$ cat config.mk
export PLATFORM = ihp-sg13g2
export DESIGN_NAME = irq_priority_controller_flat
export DESIGN_NICKNAME = d
export VERILOG_FILES = /design/src/rtl/irq_priority_controller_if.sv /design/src/rtl/irq_priority_controller.sv /design/src/flat_wrapper.sv
export SDC_FILE = /design/constraint.sdc
export NUM_CORES = 1
export LEC_CHECK = 0
export BUFFER_PORTS_ARGS = -buffer_cell sg13g2_buf_4
export CAP_MARGIN = 20
export CORE_AREA = 17 17 80 83
export CTS_BUF_LIST = sg13g2_buf_16
export DETAILED_ROUTE_END_ITERATION = 8
export DIE_AREA = 0 0 97 100
export PLACE_DENSITY = 0.71
export SLEW_MARGIN = 0
export SYNTH_ARGS = -nofsm -noshare
export SYNTH_HDL_FRONTEND = slang
export SYNTH_SLANG_ARGS = --single-unit
$ cat constraint.sdc
create_clock -name clk -period 1.5 [get_ports clk]
set_input_delay 0.375 -clock clk [delete_from_list [all_inputs] [get_ports clk]]
set_output_delay 0.375 -clock clk [all_outputs]
set_load 0.005 [all_outputs]
$ cat src/rtl/irq_priority_controller_if.sv
// irq_priority_controller_if
// Bundles the control-unit handshake, interrupt lines and mask bus of the
// interrupt priority controller.
//   irq, nmi, cpu_busy, instr_boundary, int_ack, eret, mask_we, mask_wdata
//       : driven by the core / interrupt sources (master side)
//   int_req, int_nmi, int_id, vector, store_restore, in_service, mask
//       : driven by the controller (slave side)
interface irq_priority_controller_if #(
    parameter int N_SRC = 4,
    parameter int ID_W  = 2
);
    logic [N_SRC-1:0] irq;
    logic             nmi;
    logic             cpu_busy;
    logic             instr_boundary;
    logic             int_ack;
    logic             eret;
    logic             mask_we;
    logic [N_SRC-1:0] mask_wdata;

    logic             int_req;
    logic             int_nmi;
    logic [ID_W-1:0]  int_id;
    logic [31:0]      vector;
    logic [1:0]       store_restore;
    logic             in_service;
    logic [N_SRC-1:0] mask;

    // Core / source side
    modport master (
        output irq, nmi, cpu_busy, instr_boundary, int_ack, eret, mask_we, mask_wdata,
        input  int_req, int_nmi, int_id, vector, store_restore, in_service, mask
    );

    // Controller side
    modport slave (
        input  irq, nmi, cpu_busy, instr_boundary, int_ack, eret, mask_we, mask_wdata,
        output int_req, int_nmi, int_id, vector, store_restore, in_service, mask
    );
endinterface

$ cat src/rtl/irq_priority_controller.sv
// irq_priority_controller
// Fixed-priority interrupt controller for the multi-cycle MIPS core. Accepts
// N_SRC level-sensitive maskable lines (bit 0 highest priority) and one
// edge-detected NMI, requests service at instruction boundaries, sequences
// context store/restore and supplies the handler vector.
// Ports:
//   clk    : system clock, rising edge
//   reset  : synchronous, active-high
//   bus    : irq_priority_controller_if.slave (handshake, lines, mask bus)
module irq_priority_controller #(
    parameter int          N_SRC         = 4,
    parameter int          ID_W          = 2,
    parameter logic [31:0] VECTOR_BASE   = 32'h0000_0100,
    parameter logic [31:0] VECTOR_STRIDE = 32'h0000_0010,
    parameter logic [31:0] NMI_VECTOR    = 32'h0000_0080
) (
    input logic                      clk,
    input logic                      reset,
    irq_priority_controller_if.slave bus
);

    typedef enum logic [2:0] {
        IDLE,
        REQ,
        SAVE,
        SERVICE,
        RESTORE
    } state_t;

    state_t           state;
    state_t           next_state;

    logic [N_SRC-1:0] mask_q;
    logic             nmi_d;
    logic             nmi_pend;
    logic             lat_nmi;
    logic [ID_W-1:0]  lat_id;
    logic [31:0]      lat_vec;

    logic [N_SRC-1:0] cand;
    logic             cand_any;
    logic [ID_W-1:0]  win_id;
    logic [31:0]      win_vec;
    logic             nmi_edge;
    logic             accept_nmi;
    logic             accept_irq;

    // Pick the lowest-indexed enabled line; scanning downward lets the
    // lowest set index overwrite any higher one.
    always_comb begin
        cand     = bus.irq & mask_q;
        cand_any = |cand;
        win_id   = '0;
        for (int i = N_SRC - 1; i >= 0; i--) begin
            if (cand[i]) begin
                win_id = ID_W'(i);
            end
        end
        win_vec = VECTOR_BASE + (32'(win_id) * VECTOR_STRIDE);
    end

    // Acceptance is only possible at an instruction boundary in IDLE. A
    // pending NMI always wins and is not held off by cpu_busy.
    always_comb begin
        nmi_edge   = bus.nmi & ~nmi_d;
        accept_nmi = (state == IDLE) && bus.instr_boundary && nmi_pend;
        accept_irq = (state == IDLE) && bus.instr_boundary && !nmi_pend
                     && cand_any && !bus.cpu_busy;
    end

    // State register.
    always_ff @(posedge clk) begin
        if (reset) begin
            state <= IDLE;
        end else begin
            state <= next_state;
        end
    end

    // Next-state logic. SAVE and RESTORE are single-cycle; no nesting while
    // a handler runs, so new events just wait in IDLE.
    always_comb begin
        next_state = state;
        unique case (state)
            IDLE:    if (accept_nmi || accept_irq) next_state = REQ;
            REQ:     if (bus.int_ack) next_state = SAVE;
            SAVE:    next_state = SERVICE;
            SERVICE: if (bus.eret) next_state = RESTORE;
            RESTORE: next_state = IDLE;
            default: next_state = IDLE;
        endcase
    end

    // Mask, NMI edge detection and the request latch. A new NMI edge in the
    // same cycle as the NMI being accepted keeps the pending flag set, so
    // that edge is not lost.
    always_ff @(posedge clk) begin
        if (reset) begin
            mask_q   <= '0;
            nmi_d    <= 1'b0;
            nmi_pend <= 1'b0;
            lat_nmi  <= 1'b0;
            lat_id   <= '0;
            lat_vec  <= '0;
        end else begin
            nmi_d <= bus.nmi;
            if (nmi_edge) begin
                nmi_pend <= 1'b1;
            end else if ((state == REQ) && bus.int_ack && lat_nmi) begin
                nmi_pend <= 1'b0;
            end
            if (bus.mask_we) begin
                mask_q <= bus.mask_wdata;
            end
            if (accept_nmi) begin
                lat_nmi <= 1'b1;
                lat_id  <= '0;
                lat_vec <= NMI_VECTOR;
            end else if (accept_irq) begin
                lat_nmi <= 1'b0;
                lat_id  <= win_id;
                lat_vec <= win_vec;
            end
        end
    end

    // Moore outputs. The latched request is only exposed outside IDLE so
    // the bus reads all-zero when nothing is being requested or serviced.
    always_comb begin
        bus.int_req       = (state == REQ);
        bus.in_service    = (state == SERVICE) || (state == RESTORE);
        bus.store_restore = 2'b00;
        if (state == SAVE) begin
            bus.store_restore = 2'b01;
        end else if (state == RESTORE) begin
            bus.store_restore = 2'b10;
        end
        bus.int_nmi = (state != IDLE) && lat_nmi;
        bus.int_id  = (state != IDLE) ? lat_id : '0;
        bus.vector  = (state != IDLE) ? lat_vec : '0;
        bus.mask    = mask_q;
    end

endmodule

$ cat src/flat_wrapper.sv
// flat-port wrapper written by rule: the top's interface ports become plain ports
module irq_priority_controller_flat 
#(
    parameter int          N_SRC         = 4,
    parameter int          ID_W          = 2,
    parameter logic [31:0] VECTOR_BASE   = 32'h0000_0100,
    parameter logic [31:0] VECTOR_STRIDE = 32'h0000_0010,
    parameter logic [31:0] NMI_VECTOR    = 32'h0000_0080
)
  (clk, reset, bus_irq, bus_nmi, bus_cpu_busy, bus_instr_boundary, bus_int_ack, bus_eret, bus_mask_we, bus_mask_wdata, bus_int_req, bus_int_nmi, bus_int_id, bus_vector, bus_store_restore, bus_in_service, bus_mask);
  irq_priority_controller_if #(.N_SRC(N_SRC), .ID_W(ID_W)) bus_i ();
  input logic clk;
  input logic reset;
  input wire logic [$bits(bus_i.irq)-1:0] bus_irq;
  input wire logic [$bits(bus_i.nmi)-1:0] bus_nmi;
  input wire logic [$bits(bus_i.cpu_busy)-1:0] bus_cpu_busy;
  input wire logic [$bits(bus_i.instr_boundary)-1:0] bus_instr_boundary;
  input wire logic [$bits(bus_i.int_ack)-1:0] bus_int_ack;
  input wire logic [$bits(bus_i.eret)-1:0] bus_eret;
  input wire logic [$bits(bus_i.mask_we)-1:0] bus_mask_we;
  input wire logic [$bits(bus_i.mask_wdata)-1:0] bus_mask_wdata;
  output wire logic [$bits(bus_i.int_req)-1:0] bus_int_req;
  output wire logic [$bits(bus_i.int_nmi)-1:0] bus_int_nmi;
  output wire logic [$bits(bus_i.int_id)-1:0] bus_int_id;
  output wire logic [$bits(bus_i.vector)-1:0] bus_vector;
  output wire logic [$bits(bus_i.store_restore)-1:0] bus_store_restore;
  output wire logic [$bits(bus_i.in_service)-1:0] bus_in_service;
  output wire logic [$bits(bus_i.mask)-1:0] bus_mask;
  assign bus_i.irq = bus_irq;
  assign bus_i.nmi = bus_nmi;
  assign bus_i.cpu_busy = bus_cpu_busy;
  assign bus_i.instr_boundary = bus_instr_boundary;
  assign bus_i.int_ack = bus_int_ack;
  assign bus_i.eret = bus_eret;
  assign bus_i.mask_we = bus_mask_we;
  assign bus_i.mask_wdata = bus_mask_wdata;
  assign bus_int_req = bus_i.int_req;
  assign bus_int_nmi = bus_i.int_nmi;
  assign bus_int_id = bus_i.int_id;
  assign bus_vector = bus_i.vector;
  assign bus_store_restore = bus_i.store_restore;
  assign bus_in_service = bus_i.in_service;
  assign bus_mask = bus_i.mask;
  irq_priority_controller #(.N_SRC(N_SRC), .ID_W(ID_W), .VECTOR_BASE(VECTOR_BASE), .VECTOR_STRIDE(VECTOR_STRIDE), .NMI_VECTOR(NMI_VECTOR)) u_core (.clk(clk), .reset(reset), .bus(bus_i));
endmodule
Yosys cells after proc, flatten, opt, wreduce, memory -nomap -nowiden

Index checks and enable logic that the tools add are counted.

Flip-flop bits (word level): 22
Output and inout port bits: 43
Logic and storage cells: 56

Bitwise operators: 3
Reductions and logical operators: 19
Add/sub/neg operators: 1
Mux-type cells: 18
Eq/ne operators: 7

Operator list:

| operator                                                        | number |
|---|---|
| 8-bit two-way mux                                               | 2 |
| 2-bit two-way mux                                               | 7 |
| 3-bit one-hot mux with 4 select lines                           | 1 |
| 9-bit by 6-bit adder with 10-bit output, first input constant   | 1 |
| 10-bit two-way mux                                              | 1 |
| 3-bit two-way mux                                               | 3 |
| 1-bit logical AND                                               | 8 |
| 3-bit by 2-bit == test with 1-bit output, second input constant | 2 |
| 2-bit inequality test, second input constant                    | 3 |
| 4-bit bitwise AND                                               | 1 |
| 1-bit two-way mux                                               | 4 |
| 2-bit nonzero test                                              | 2 |
| 4-bit OR reduction                                              | 1 |
| 3-bit by 1-bit == test with 1-bit output, second input constant | 1 |
| 3-bit == test, second input constant                            | 1 |
| 3-bit logical NOT                                               | 1 |
| 3-bit AND reduction                                             | 1 |
| 3-bit nonzero test                                              | 1 |
| 1-bit logical NOT                                               | 2 |
| 1-bit logical OR                                                | 2 |
| 2-bit OR reduction                                              | 1 |
| 1-bit bitwise AND                                               | 1 |
| 1-bit NOT                                                       | 1 |

Longest topological paths before layout

Gate-level depths: netlist (run 1).

Depth in word-level cells: 8
Mapped depth: 5
Gate-level depth less buffers: 4

Worst setup path after synthesis (run 1)

Ideal clock, no wire load.

Kind: input port to flip-flop
Start point: input port bus_cpu_busy
End point: register u_core.lat_id[0]
Data required time: 1.375 ns
Stages: 4
Slack: 0.528 ns
Arrival: 0.847 ns
Path through: nor2_1 nand3_1 or4_1 a21oi_1

Longest elaborated chain between the ends: 2

Ends and longest elaborated chain:

| element              | RTL line                       | source |
|---|---|---|
| start, declared      | flat_wrapper.sv:16             | `input wire logic [$bits(bus_i.cpu_busy)-1:0] bus_cpu_busy;` |
| 1-bit logical NOT    | irq_priority_controller.sv:68  | `&& cand_any && !bus.cpu_busy;` |
| 1-bit logical AND    | irq_priority_controller.sv:68  |  |
| end signal, assigned | irq_priority_controller.sv:121 | `lat_id <= win_id;` |
| end, declared        | irq_priority_controller.sv:37  | `logic [ID_W-1:0] lat_id;` |

Every way passes these cells.
A chain may end at the register's enable or synchronous reset.

Worst setup path after layout (run 1)

Start point: register u_core.state[1]
End point: output port bus_int_id[1]

Longest elaborated chain between the ends: 2

Ends and longest elaborated chain:

| element                | RTL line                       | source |
|---|---|---|
| start, declared        | irq_priority_controller.sv:30  | `state_t state;` |
| start signal, assigned | irq_priority_controller.sv:76  | `state <= next_state;` |
| 3-bit nonzero test     | irq_priority_controller.sv:139 | `bus.int_id = (state != IDLE) ? lat_id : '0;` |
| 2-bit two-way mux      | irq_priority_controller.sv:139 |  |
| end, declared          | flat_wrapper.sv:24             | `output wire logic [$bits(bus_i.int_id)-1:0] bus_int_id;` |

Every way passes these cells.

==> results of run 1 <==
-- worst paths after layout --
path / start / cells after the start / endpoint / slack, ns
setup / recovery: u_core.state[1] / 3 / bus_int_id[1] / 0.32
hold / removal: u_core.lat_vec[8] / 2 / u_core.lat_vec[8] / 0.29
setup reg to reg: u_core.state[1] / 4 / u_core.lat_id[0] / 0.37
hold reg to reg: u_core.lat_vec[8] / 2 / u_core.lat_vec[8] / 0.29
-- critical path, cell delays in order (launching register included) --
cell	delay (ns)
dfrbpq_1	0.22
nor3_2	0.25
nor2b_1	0.12
buf_4	0.10
-- final cells by class --
type / count / area (µm²) / share of cell area, %
sequential: 13 / 636.9 / 30.18
multi-input combinational: 60 / 562.5 / 26.66
timing repair buffer: 32 / 450.0 / 21.32
tie: 41 / 297.6 / 14.10
clock buffer: 3 / 136.1 / 6.449
inverter: 4 / 21.77 / 1.032
clock inverter: 1 / 5.443 / 0.2580
-- registers in the layout (all words and copies together), names as in the netlist --
| register | flops |
|---|---|
| u_core.bus.mask | 4 |
| u_core.lat_id | 1 |
| u_core.lat_nmi | 1 |
| u_core.lat_vec | 2 |
| u_core.nmi_d | 1 |
| u_core.nmi_pend | 1 |
| u_core.state | 3 |
-- kinds of logic after synthesis --
| family | count (synthesis) | synth area share (%) |
|---|---|---|
| and+or+nand+nor | 40 | 23.96 |
| AOI/OAI and AO/OA | 19 | 12.71 |
| DFF | 13 | 42.91 |
| buffers and inverters | 36 | 18.22 |
| other | 2 | 0.9781 |
| muxes | 1 | 1.223 |
-- cell usage in the layout (no fill, tap or decap) --
cell type  netlist  final
buf_4            0     30
tielo            1     28
dfrbpq_1        13     13
tiehi            1     13
a21oi_1         10     10
nand2_1          8      8
nor2_1           6      6
nor2b_1          5      5
inv_1            4      5
nand2b_1         5      5
and2_1           4      4
nor3_1           4      4
a22oi_1          4      4
o21ai_1          3      3
nand3_1          3      3
buf_16           0      3
buf_1           31      2
nor3_2           1      1
a21o_1           1      1
mux2_1           1      1
or2_1            1      1
a221oi_1         1      1
or4_1            1      1
nand4_1          1      1
and3_1           1      1
-- metal layers --
metal / global-route usage [%] / vias up / share of wire, %
Metal5: 0 / - / 0
Metal4: 0 / 0 / 0.99
Metal3: 7.444 / 5 / 45
Metal2: 14.65 / 297 / 54
Metal1: - / 391 / -
-- per-stage QoR --
stage	setup slack, ns	instance area, µm²
6_report	0.3152	2110
4_1_cts	0.2982	2110
3_3_place_gp	0.4229	1969
3_5_place_dp	0.3864	1969
2_1_floorplan	0.5283	1767
5_1_grt	0.2282	2110
-- power by group through the flow --
stage | combinational, W | clock, W | sequential [W]
floorplan | 0.0000729 | 0 | 0.000502
detailed placement | 0.000105 | 0 | 0.000505
global route | 0.000124 | 0.000414 | 0.000502
finish | 0.000110 | 0.000393 | 0.000501
global placement | 0.000102 | 0 | 0.000505
CTS | 0.000107 | 0.000402 | 0.000501
-- synthesized netlist by cell type --
cell type	number	area share, %
nor3_2	1	1.1
tiehi	1	0.49
o21ai_1	3	1.8
nand2b_1	5	3.1
nor3_1	4	2.4
mux2_1	1	1.2
a21o_1	1	0.86
nor2b_1	5	3.1
dfrbpq_1	13	43
tielo	1	0.49
a21oi_1	10	6.1
and3_1	1	0.86
inv_1	4	1.5
a221oi_1	1	0.98
or4_1	1	0.98
nand2_1	8	3.9
and2_1	4	2.4
buf_1	31	15
buf_8	1	1.6
nand4_1	1	0.73
nand3_1	3	1.8
or2_1	1	0.61
a22oi_1	4	2.9
nor2_1	6	2.9
==> reports/results.txt, run 1 <==
Status -> finished clean
DRT Pass-1 Iters -> 4
Aggregate global routing overflow -> 0
Max-slew violation count -> 0
Reg power frac -> 49.9%
Routed Metal3 length -> 1547 µm
Synth warnings -> 1
Max-fanout violation count -> 0
Initial antenna violation count -> 0
Post-synthesis cell type count -> 24
Max rail drop VDD -> 8.366 mV
Net Sw Frac -> 16.57%
Combinational power share -> 11.0%
Num CTS Buffers -> 3
Core Box Area -> 3774 µm²
Worst hold margin -> 0.2862 ns
H-Tree Depth -> 1
CTS tree -> done
Synth Cell Area -> 1484 µm²
Pwr Total -> 0.001005 W
DIE WIDTH -> 97 µm
CP endpoint kind -> output port
Skew final -> 0.0005519 ns
Largest net degree at the start of global routing -> 9
Synth Instances -> 111
Setup-failing EPs final -> 0
Nets@finish -> 171
Critical path class -> reg -> out
Slew HR -> 90.01%
Setup Buffers After CTS -> 0
Mean Syn Cell Area -> 13.37 µm²
Worst Path Arrival -> 0.81 ns
Int Pwr -> 0.0008381 W
Final non-filler cell total -> 154
Worst-Margin Slew -> 0.2504 ns
DR WL/cell -> 22.22 µm
Hold Crit Class -> reg -> reg
First-pass GRT wire length -> 5256 µm
Vias -> 693
Pwr/cell area -> 476.2 nW/µm²
Final cycle utilization of the critical path -> 78.99%
DP HPWL -> 2956 µm
Ports -> 59
Vias/cell -> 4.500
Clk buf depth -> 2
Minimum clock period -> 1.185 ns
Synthesis-to-layout area growth -> 42.18%
Leakage -> 116.5 nW
Post-cts sizing count -> 0
Fin. Hold Viols -> 0
Tap cells -> 0
Tot GR Track Use -> 5.248%
#FFs+latches synth -> 13
Max-Cap Viols -> 0
Clock share of power -> 39.1%
Fillers -> 223
Sink Count -> 13
Layout cell share with drive strength beyond 1 -> 22.08%
Unrepaired setup endpoints after global routing -> false
Die Height -> 100 µm
Fmax -> 0.8440 GHz
Initial drt markers -> 31
WP data required -> 1.12 ns
Switching Power -> 0.0001665 W
Detailed Route WL -> 3422 µm
Number of global-route vias before repair -> 748
Fin Setup TNS -> 0 ns
Finished Core Util -> 55.91%
Placed Cells incl. Taps -> 150
Hold_buf cts -> 0
Worst-path fanout max -> 8
Metal4 wire length -> 34 µm
N_diodes -> 0
GPL Wtd Cong -> 0.5303
Post-route ant nets -> 0
Clock Latency Late Sink -> 0.12 ns
Crit start category -> flip-flop
I/O Buffers -> 30
Site row count -> 16
CTS root buffer -> buf_16
Clock-pin transition on the worst setup and hold timing paths -> 0.02 ns
Wl on Metal2 -> 1841 µm
Drc violations -> 0
Post-synthesis sequential area ratio -> 42.91%
Starting density of the core -> 39.33%
Die ar. -> 9700 µm²
No activity file was read; power rests on OpenSTA's default activity.
==> run 2: changes to the inputs <==
clock period = 1.21 ns   (was 1.5 ns; I/O delays follow)
==> reports/results.txt, run 2 (synthesis gave the netlist of run 1 again) <==
Die Height -> 100 µm (unchanged)
Final cycle utilization of the critical path -> 94.38%
Slew HR -> 92.14% (+2.1 points)
Metal4 wire length -> 6 µm (-82%)
Worst-Margin Slew -> 0.1971 ns (-0.05324 ns)
Max-fanout violation count -> 0 (unchanged)
Critical path class -> reg -> out
Pwr/cell area -> 586.9 nW/µm² (+23%)
H-Tree Depth -> 1 (unchanged)
Number of global-route vias before repair -> 774 (+3.5%)
R2R depth -> 4 (unchanged)
Max-Cap Viols -> 0 (unchanged)
R2R setup slack -> 0.23 ns (-0.14 ns)
Leakage -> 117.9 nW (+1.2%)
DP HPWL -> 2870 µm (-2.9%)
Tot GR Track Use -> 5.037% (-0.21 points)
Commonest non-fill, non-tap cell in the layout -> buf_4
Worst Setup EP -> bus_int_nmi
Core Box Area -> 3774 µm² (unchanged)
Site row count -> 16 (unchanged)
Aggregate global routing overflow -> 0 (unchanged)
Minimum clock period -> 1.142 ns
Clock Latency Late Sink -> 0.12 ns (about the same)
Max reg flops -> 4 (unchanged)
DIE WIDTH -> 97 µm (unchanged)
Ports -> 59 (unchanged)
Drc violations -> 0 (unchanged)
Vias -> 698 (+0.72%)
CP endpoint kind -> output port
Nets@finish -> 173 (+1.2%)
Routed Metal3 length -> 1541 µm (-0.39%)
Initial antenna violation count -> 0 (unchanged)
I/O Buffers -> 30 (unchanged)
Die ar. -> 9700 µm² (unchanged)
Setup-failing EPs final -> 0 (unchanged)
Skew final -> 0.0005959 ns (+0.00004403 ns)
Starting density of the core -> 39.33% (unchanged)
Hold_buf cts -> 0 (unchanged)
Fmax -> 0.8756 GHz
Worst reg2reg startpoint -> u_core.state[2]
Wl on Metal2 -> 1781 µm (-3.3%)
Detailed Route WL -> 3328 µm (-2.7%)
Unrepaired setup endpoints after global routing -> false
First-pass GRT wire length -> 5112 µm (-2.7%)
Vias/cell -> 4.474 (-0.57%)
GPL Wtd Cong -> 0.5332 (+0.55%)
CTS root buffer -> buf_16
Clk buf depth -> 2 (unchanged)
Fin Setup TNS -> 0 ns (unchanged)
Initial drt markers -> 16 (-48%)
Largest net degree at the start of global routing -> 9 (unchanged)
Max rail drop VDD -> 4.944 mV (-41%)
DR WL/cell -> 21.33 µm (-4.0%)
Post-route ant nets -> 0 (unchanged)
Sink Count -> 13 (unchanged)
DRT Pass-1 Iters -> 4 (unchanged)
Status -> finished clean
Fin. Hold Viols -> 0 (unchanged)
Clock-pin transition on the worst setup and hold timing paths -> 0.02 ns (about the same)
Layout cell share with drive strength beyond 1 -> 21.79% (-0.28 points)
Crit Reg-Reg Endpoint -> u_core.lat_id[0]
Worst-path fanout max -> 6 (-2)
Max-slew violation count -> 0 (unchanged)
Worst Path Arrival -> 0.84 ns (+0.03 ns)
Commonest cells after routing, fill and taps aside -> 30 x buf_4, 28 x tielo, 13 x dfrbpq_1, 13 x tiehi, 10 x a21oi_1
Num CTS Buffers -> 3 (unchanged)
Fillers -> 210 (-5.8%)
Crit path from -> u_core.state[2]
Hold Crit Class -> reg -> reg
Synthesis-to-layout area growth -> 43.15%
Crit start category -> flip-flop
Tap cells -> 0 (unchanged)
N_diodes -> 0 (unchanged)
Pwr Total -> 0.001247 W (+24%)
CTS tree -> done
WP data required -> 0.91 ns (-0.21 ns)
==> run 2: layer usage <==
metal   share of wire [%]  global-route usage [%]  vias up
Metal1                  -                       -      397
Metal2                 54                   13.11      299
Metal3                 46                   7.824        2
Metal4               0.18                       0        0
Metal5                  0                       0        -
==> run 2: power breakdown <==
| part | total [W] | switching (W) | internal [W] |
|---|---|---|---|
| clock network | 0.000485 | 0.000122 | 0.000363 |
| registers | 0.000624 | 0.0000141 | 0.000610 |
| logic | 0.000138 | 0.0000689 | 0.0000688 |
==> run 2: worst max-delay path: stages (launching register included) <==
cell and delay [ns]:
dfrbpq_1 0.22, nor3_2 0.20, buf_1 0.14, nor2b_1 0.07, buf_4 0.09
==> run 2: timing repair <==
item | in CTS | in global routing
setup buffers | 0 | 0
gates resized for setup | 0 | 0
setup endpoints to repair | 0 | 1
hold endpoints to repair | 0 | 0
==> run 2: cell type report <==
class / count / area, µm² / share of cell area [%]
Sequential cell: 13 / 636.9 / 29.97
Clock buffer: 3 / 136.1 / 6.405
Multi-Input combinational cell: 60 / 562.5 / 26.47
Tie cell: 41 / 297.6 / 14.01
Timing Repair Buffer: 34 / 464.5 / 21.86
Inverter: 4 / 21.77 / 1.025
Clock inverter: 1 / 5.443 / 0.2562
==> run 2: how the worst min path moves through the flow <==
stage	startpoint	end	cells after the start
after CTS	u_core.lat_vec[8]	u_core.lat_vec[8]	2
after detailed placement	u_core.lat_vec[8]	u_core.lat_vec[8]	2
after global placement	u_core.lat_vec[8]	u_core.lat_vec[8]	2
after floorplan	u_core.lat_vec[8]	u_core.lat_vec[8]	2
final	u_core.lat_vec[8]	u_core.lat_vec[8]	2
after global routing	u_core.lat_vec[8]	u_core.lat_vec[8]	2
==> run 2: stage by stage <==
| stage | cells | hold WS (ns) | utilization (%) | setup WS, ns | instance area (µm²) |
|---|---|---|---|---|---|
| 2_1_floorplan | 150 | 0.2596 | - | 0.2388 | 1767 |
| 3_3_place_gp | 152 | 0.2792 | 52.55 | 0.1944 | 1983 |
| 3_5_place_dp | 152 | 0.2792 | 52.55 | 0.1802 | 1983 |
| 4_1_cts | 156 | 0.2853 | 56.30 | 0.05892 | 2125 |
| 5_1_grt | 156 | 0.3111 | 56.30 | 0.009641 | 2125 |
| 6_report | 156 | 0.2787 | 56.30 | 0.06798 | 2125 |
==> run 3: changes to the inputs <==
PLACE_DENSITY = 0.77   (was 0.71)
==> reports/results.txt, run 3 (synthesis gave the netlist of run 1 again) <==
Fmax -> 0.9042 GHz (+3.3%)
Clock Latency Late Sink -> 0.12 ns (about the same)
Minimum clock period -> 1.106 ns (-0.03604 ns)
WP data required -> 0.91 ns (about the same)
Core Box Area -> 3774 µm² (unchanged)
Fin. Hold Viols -> 0 (unchanged)
Post-cts sizing count -> 0 (unchanged)
Unrepaired setup endpoints after global routing -> false
Detailed Route WL -> 3347 µm (+0.57%)
Starting density of the core -> 39.33% (unchanged)
DP HPWL -> 2944 µm (+2.6%)
Vias -> 708 (+1.4%)
Crit start category -> flip-flop
Hold_buf cts -> 0 (unchanged)
Tot GR Track Use -> 4.903% (-0.13 points)
Combinational power share -> 11.0% (about the same)
Nets@finish -> 172 (-0.58%)
I/O Buffers -> 30 (unchanged)
Worst-Margin Slew -> 0.1739 ns (-0.02323 ns)
N_diodes -> 0 (unchanged)
CP bufs+invs -> 2 (unchanged)
Post-route ant nets -> 0 (unchanged)
DR WL/cell -> 21.59 µm (+1.2%)
Site row count -> 16 (unchanged)
Pwr/cell area -> 587.1 nW/µm² (about the same)
Clock-pin transition on the worst setup and hold timing paths -> 0.02 ns (about the same)
Commonest non-fill, non-tap cell in the layout -> buf_4
Int Pwr -> 0.001041 W (-0.11%)
CTS root buffer -> buf_16
Worst hold margin -> 0.2772 ns (-0.001515 ns)
Final setup margin -> 0.1040 ns (+0.03604 ns)
CP max stage cell -> dfrbpq_1
DIE WIDTH -> 97 µm (unchanged)
Slew HR -> 93.06% (+0.93 points)
Number of global-route vias before repair -> 717 (-7.4%)
H-Tree Depth -> 1 (unchanged)
Place WS -> 0.1437 ns (-0.03649 ns)
Setup Buffers After CTS -> 0 (unchanged)
Skew final -> 0.0004643 ns (-0.0001316 ns)
DRT Pass-1 Iters -> 4 (unchanged)
Worst path cell trace -> nor3_2 > buf_1 > nor2b_1 > buf_4
Finished Core Util -> 56.11% (-0.19 points)
Largest net degree at the start of global routing -> 9 (unchanged)
Clk buf depth -> 2 (unchanged)
Layout cell share with drive strength beyond 1 -> 21.94% (+0.14 points)
Max reg flops -> 4 (unchanged)
Worst Path Arrival -> 0.80 ns (-0.04 ns)
Num CTS Buffers -> 3 (unchanged)
Synthesis-to-layout area growth -> 42.66%
Commonest cells after routing, fill and taps aside -> 30 x buf_4, 28 x tielo, 13 x dfrbpq_1, 13 x tiehi, 10 x a21oi_1
GPL Wtd Cong -> 0.5847 (+9.7%)
Register Area -> 636.9 µm² (unchanged)
Area of the multi-input gates -> 562.5 µm² (unchanged)
Reg power frac -> 50.1% (about the same)
Die Height -> 100 µm (unchanged)
Crit-path max cell delay -> 0.23 ns (about the same)
Fin Setup TNS -> 0 ns (unchanged)
Aggregate global routing overflow -> 0 (unchanged)
Drc violations -> 0 (unchanged)
Hold Crit Class -> reg -> reg
Worst-path fanout max -> 7 (+1)
Max rail drop VDD -> 3.675 mV (-26%)
Placed inst area -> 1976 µm² (-0.37%)
CP endpoint kind -> output port
Final cycle utilization of the critical path -> 91.40% (-3.0 points)
Max-slew violation count -> 0 (unchanged)
CP top delay family -> buffers and inverters
Tap cells -> 0 (unchanged)
Setup-failing EPs final -> 0 (unchanged)
First-pass GRT wire length -> 4888 µm (-4.4%)
Design Area, Final -> 2117 µm² (-0.34%)
Status -> finished clean
Net Sw Frac -> 16.29% (-0.16 points)
Fillers -> 218 (+3.8%)
Ports -> 59 (unchanged)
Clock share of power -> 38.9% (about the same)
Sink Count -> 13 (unchanged)
Initial drt markers -> 49 (+33)
CTS tree -> done
Die ar. -> 9700 µm² (unchanged)
Critical path class -> reg -> out
Initial antenna violation count -> 0 (unchanged)
Switching Power -> 0.0002025 W (-1.3%)
Leakage -> 116.2 nW (-1.4%)
Max-fanout violation count -> 0 (unchanged)
Max-Cap Viols -> 0 (unchanged)
Vias/cell -> 4.568 (+2.1%)
## run 3: changes by cell type in the layout (fill, tap and decap cells not counted), sizes merged
cell,change
buf,-1
## run 3: cell type report
cell class                      count  share of cell area [%]
Clock buffer                        3                   6.427
Inverter                            4                   1.028
Multi-Input combinational cell     60                   26.56
Timing Repair Buffer               33                   21.59
Sequential cell                    13                   30.08
Tie cell                           41                   14.05
Clock inverter                      1                  0.2571
## run 3: worst paths after layout
| check | startpoint | to | slack (ns) | cells after the start |
|---|---|---|---|---|
| max reg2reg | u_core.state[1] | u_core.lat_id[0] | 0.24 | 4 |
| min reg2reg | u_core.lat_vec[8] | u_core.lat_vec[8] | 0.28 | 2 |
| max | u_core.state[1] | bus_int_id[1] | 0.10 | 4 |
| min | u_core.lat_vec[8] | u_core.lat_vec[8] | 0.28 | 2 |
## run 3: per-stage QoR
stage | total power [W] | cells
finish | 0.001243 | 155
global route | 0.001286 | 155
CTS | 0.001246 | 155
detailed placement | 0.0007590 | 151
global placement | 0.0007545 | 151
floorplan | 0.0007130 | 150
## run 3: power groups by stage
stage               clock network [W]  registers [W]  logic (W)
CTS                          0.000489       0.000624   0.000133
global route                 0.000507       0.000626   0.000154
detailed placement                  0       0.000628   0.000131
global placement                    0       0.000627   0.000128
floorplan                           0       0.000623  0.0000904
finish                       0.000483       0.000623   0.000136
## run 3: worst register-to-register path, delay by kind of cell, from the launching register on
kind / cells / stage delay, ns
flip-flops: 1 / 0.22
AO/OA/AOI/OAI: 1 / 0.08
AND/OR/NAND/NOR: 3 / 0.54
## run 3: per-layer routing
metal	share of wire, %	routed length (µm)	track usage, %	vias up
Metal1	-	-	-	400
Metal2	54	1824	13.96	294
Metal3	41	1378	6.760	14
Metal4	4.3	144	0	0
Metal5	0	0	0	-
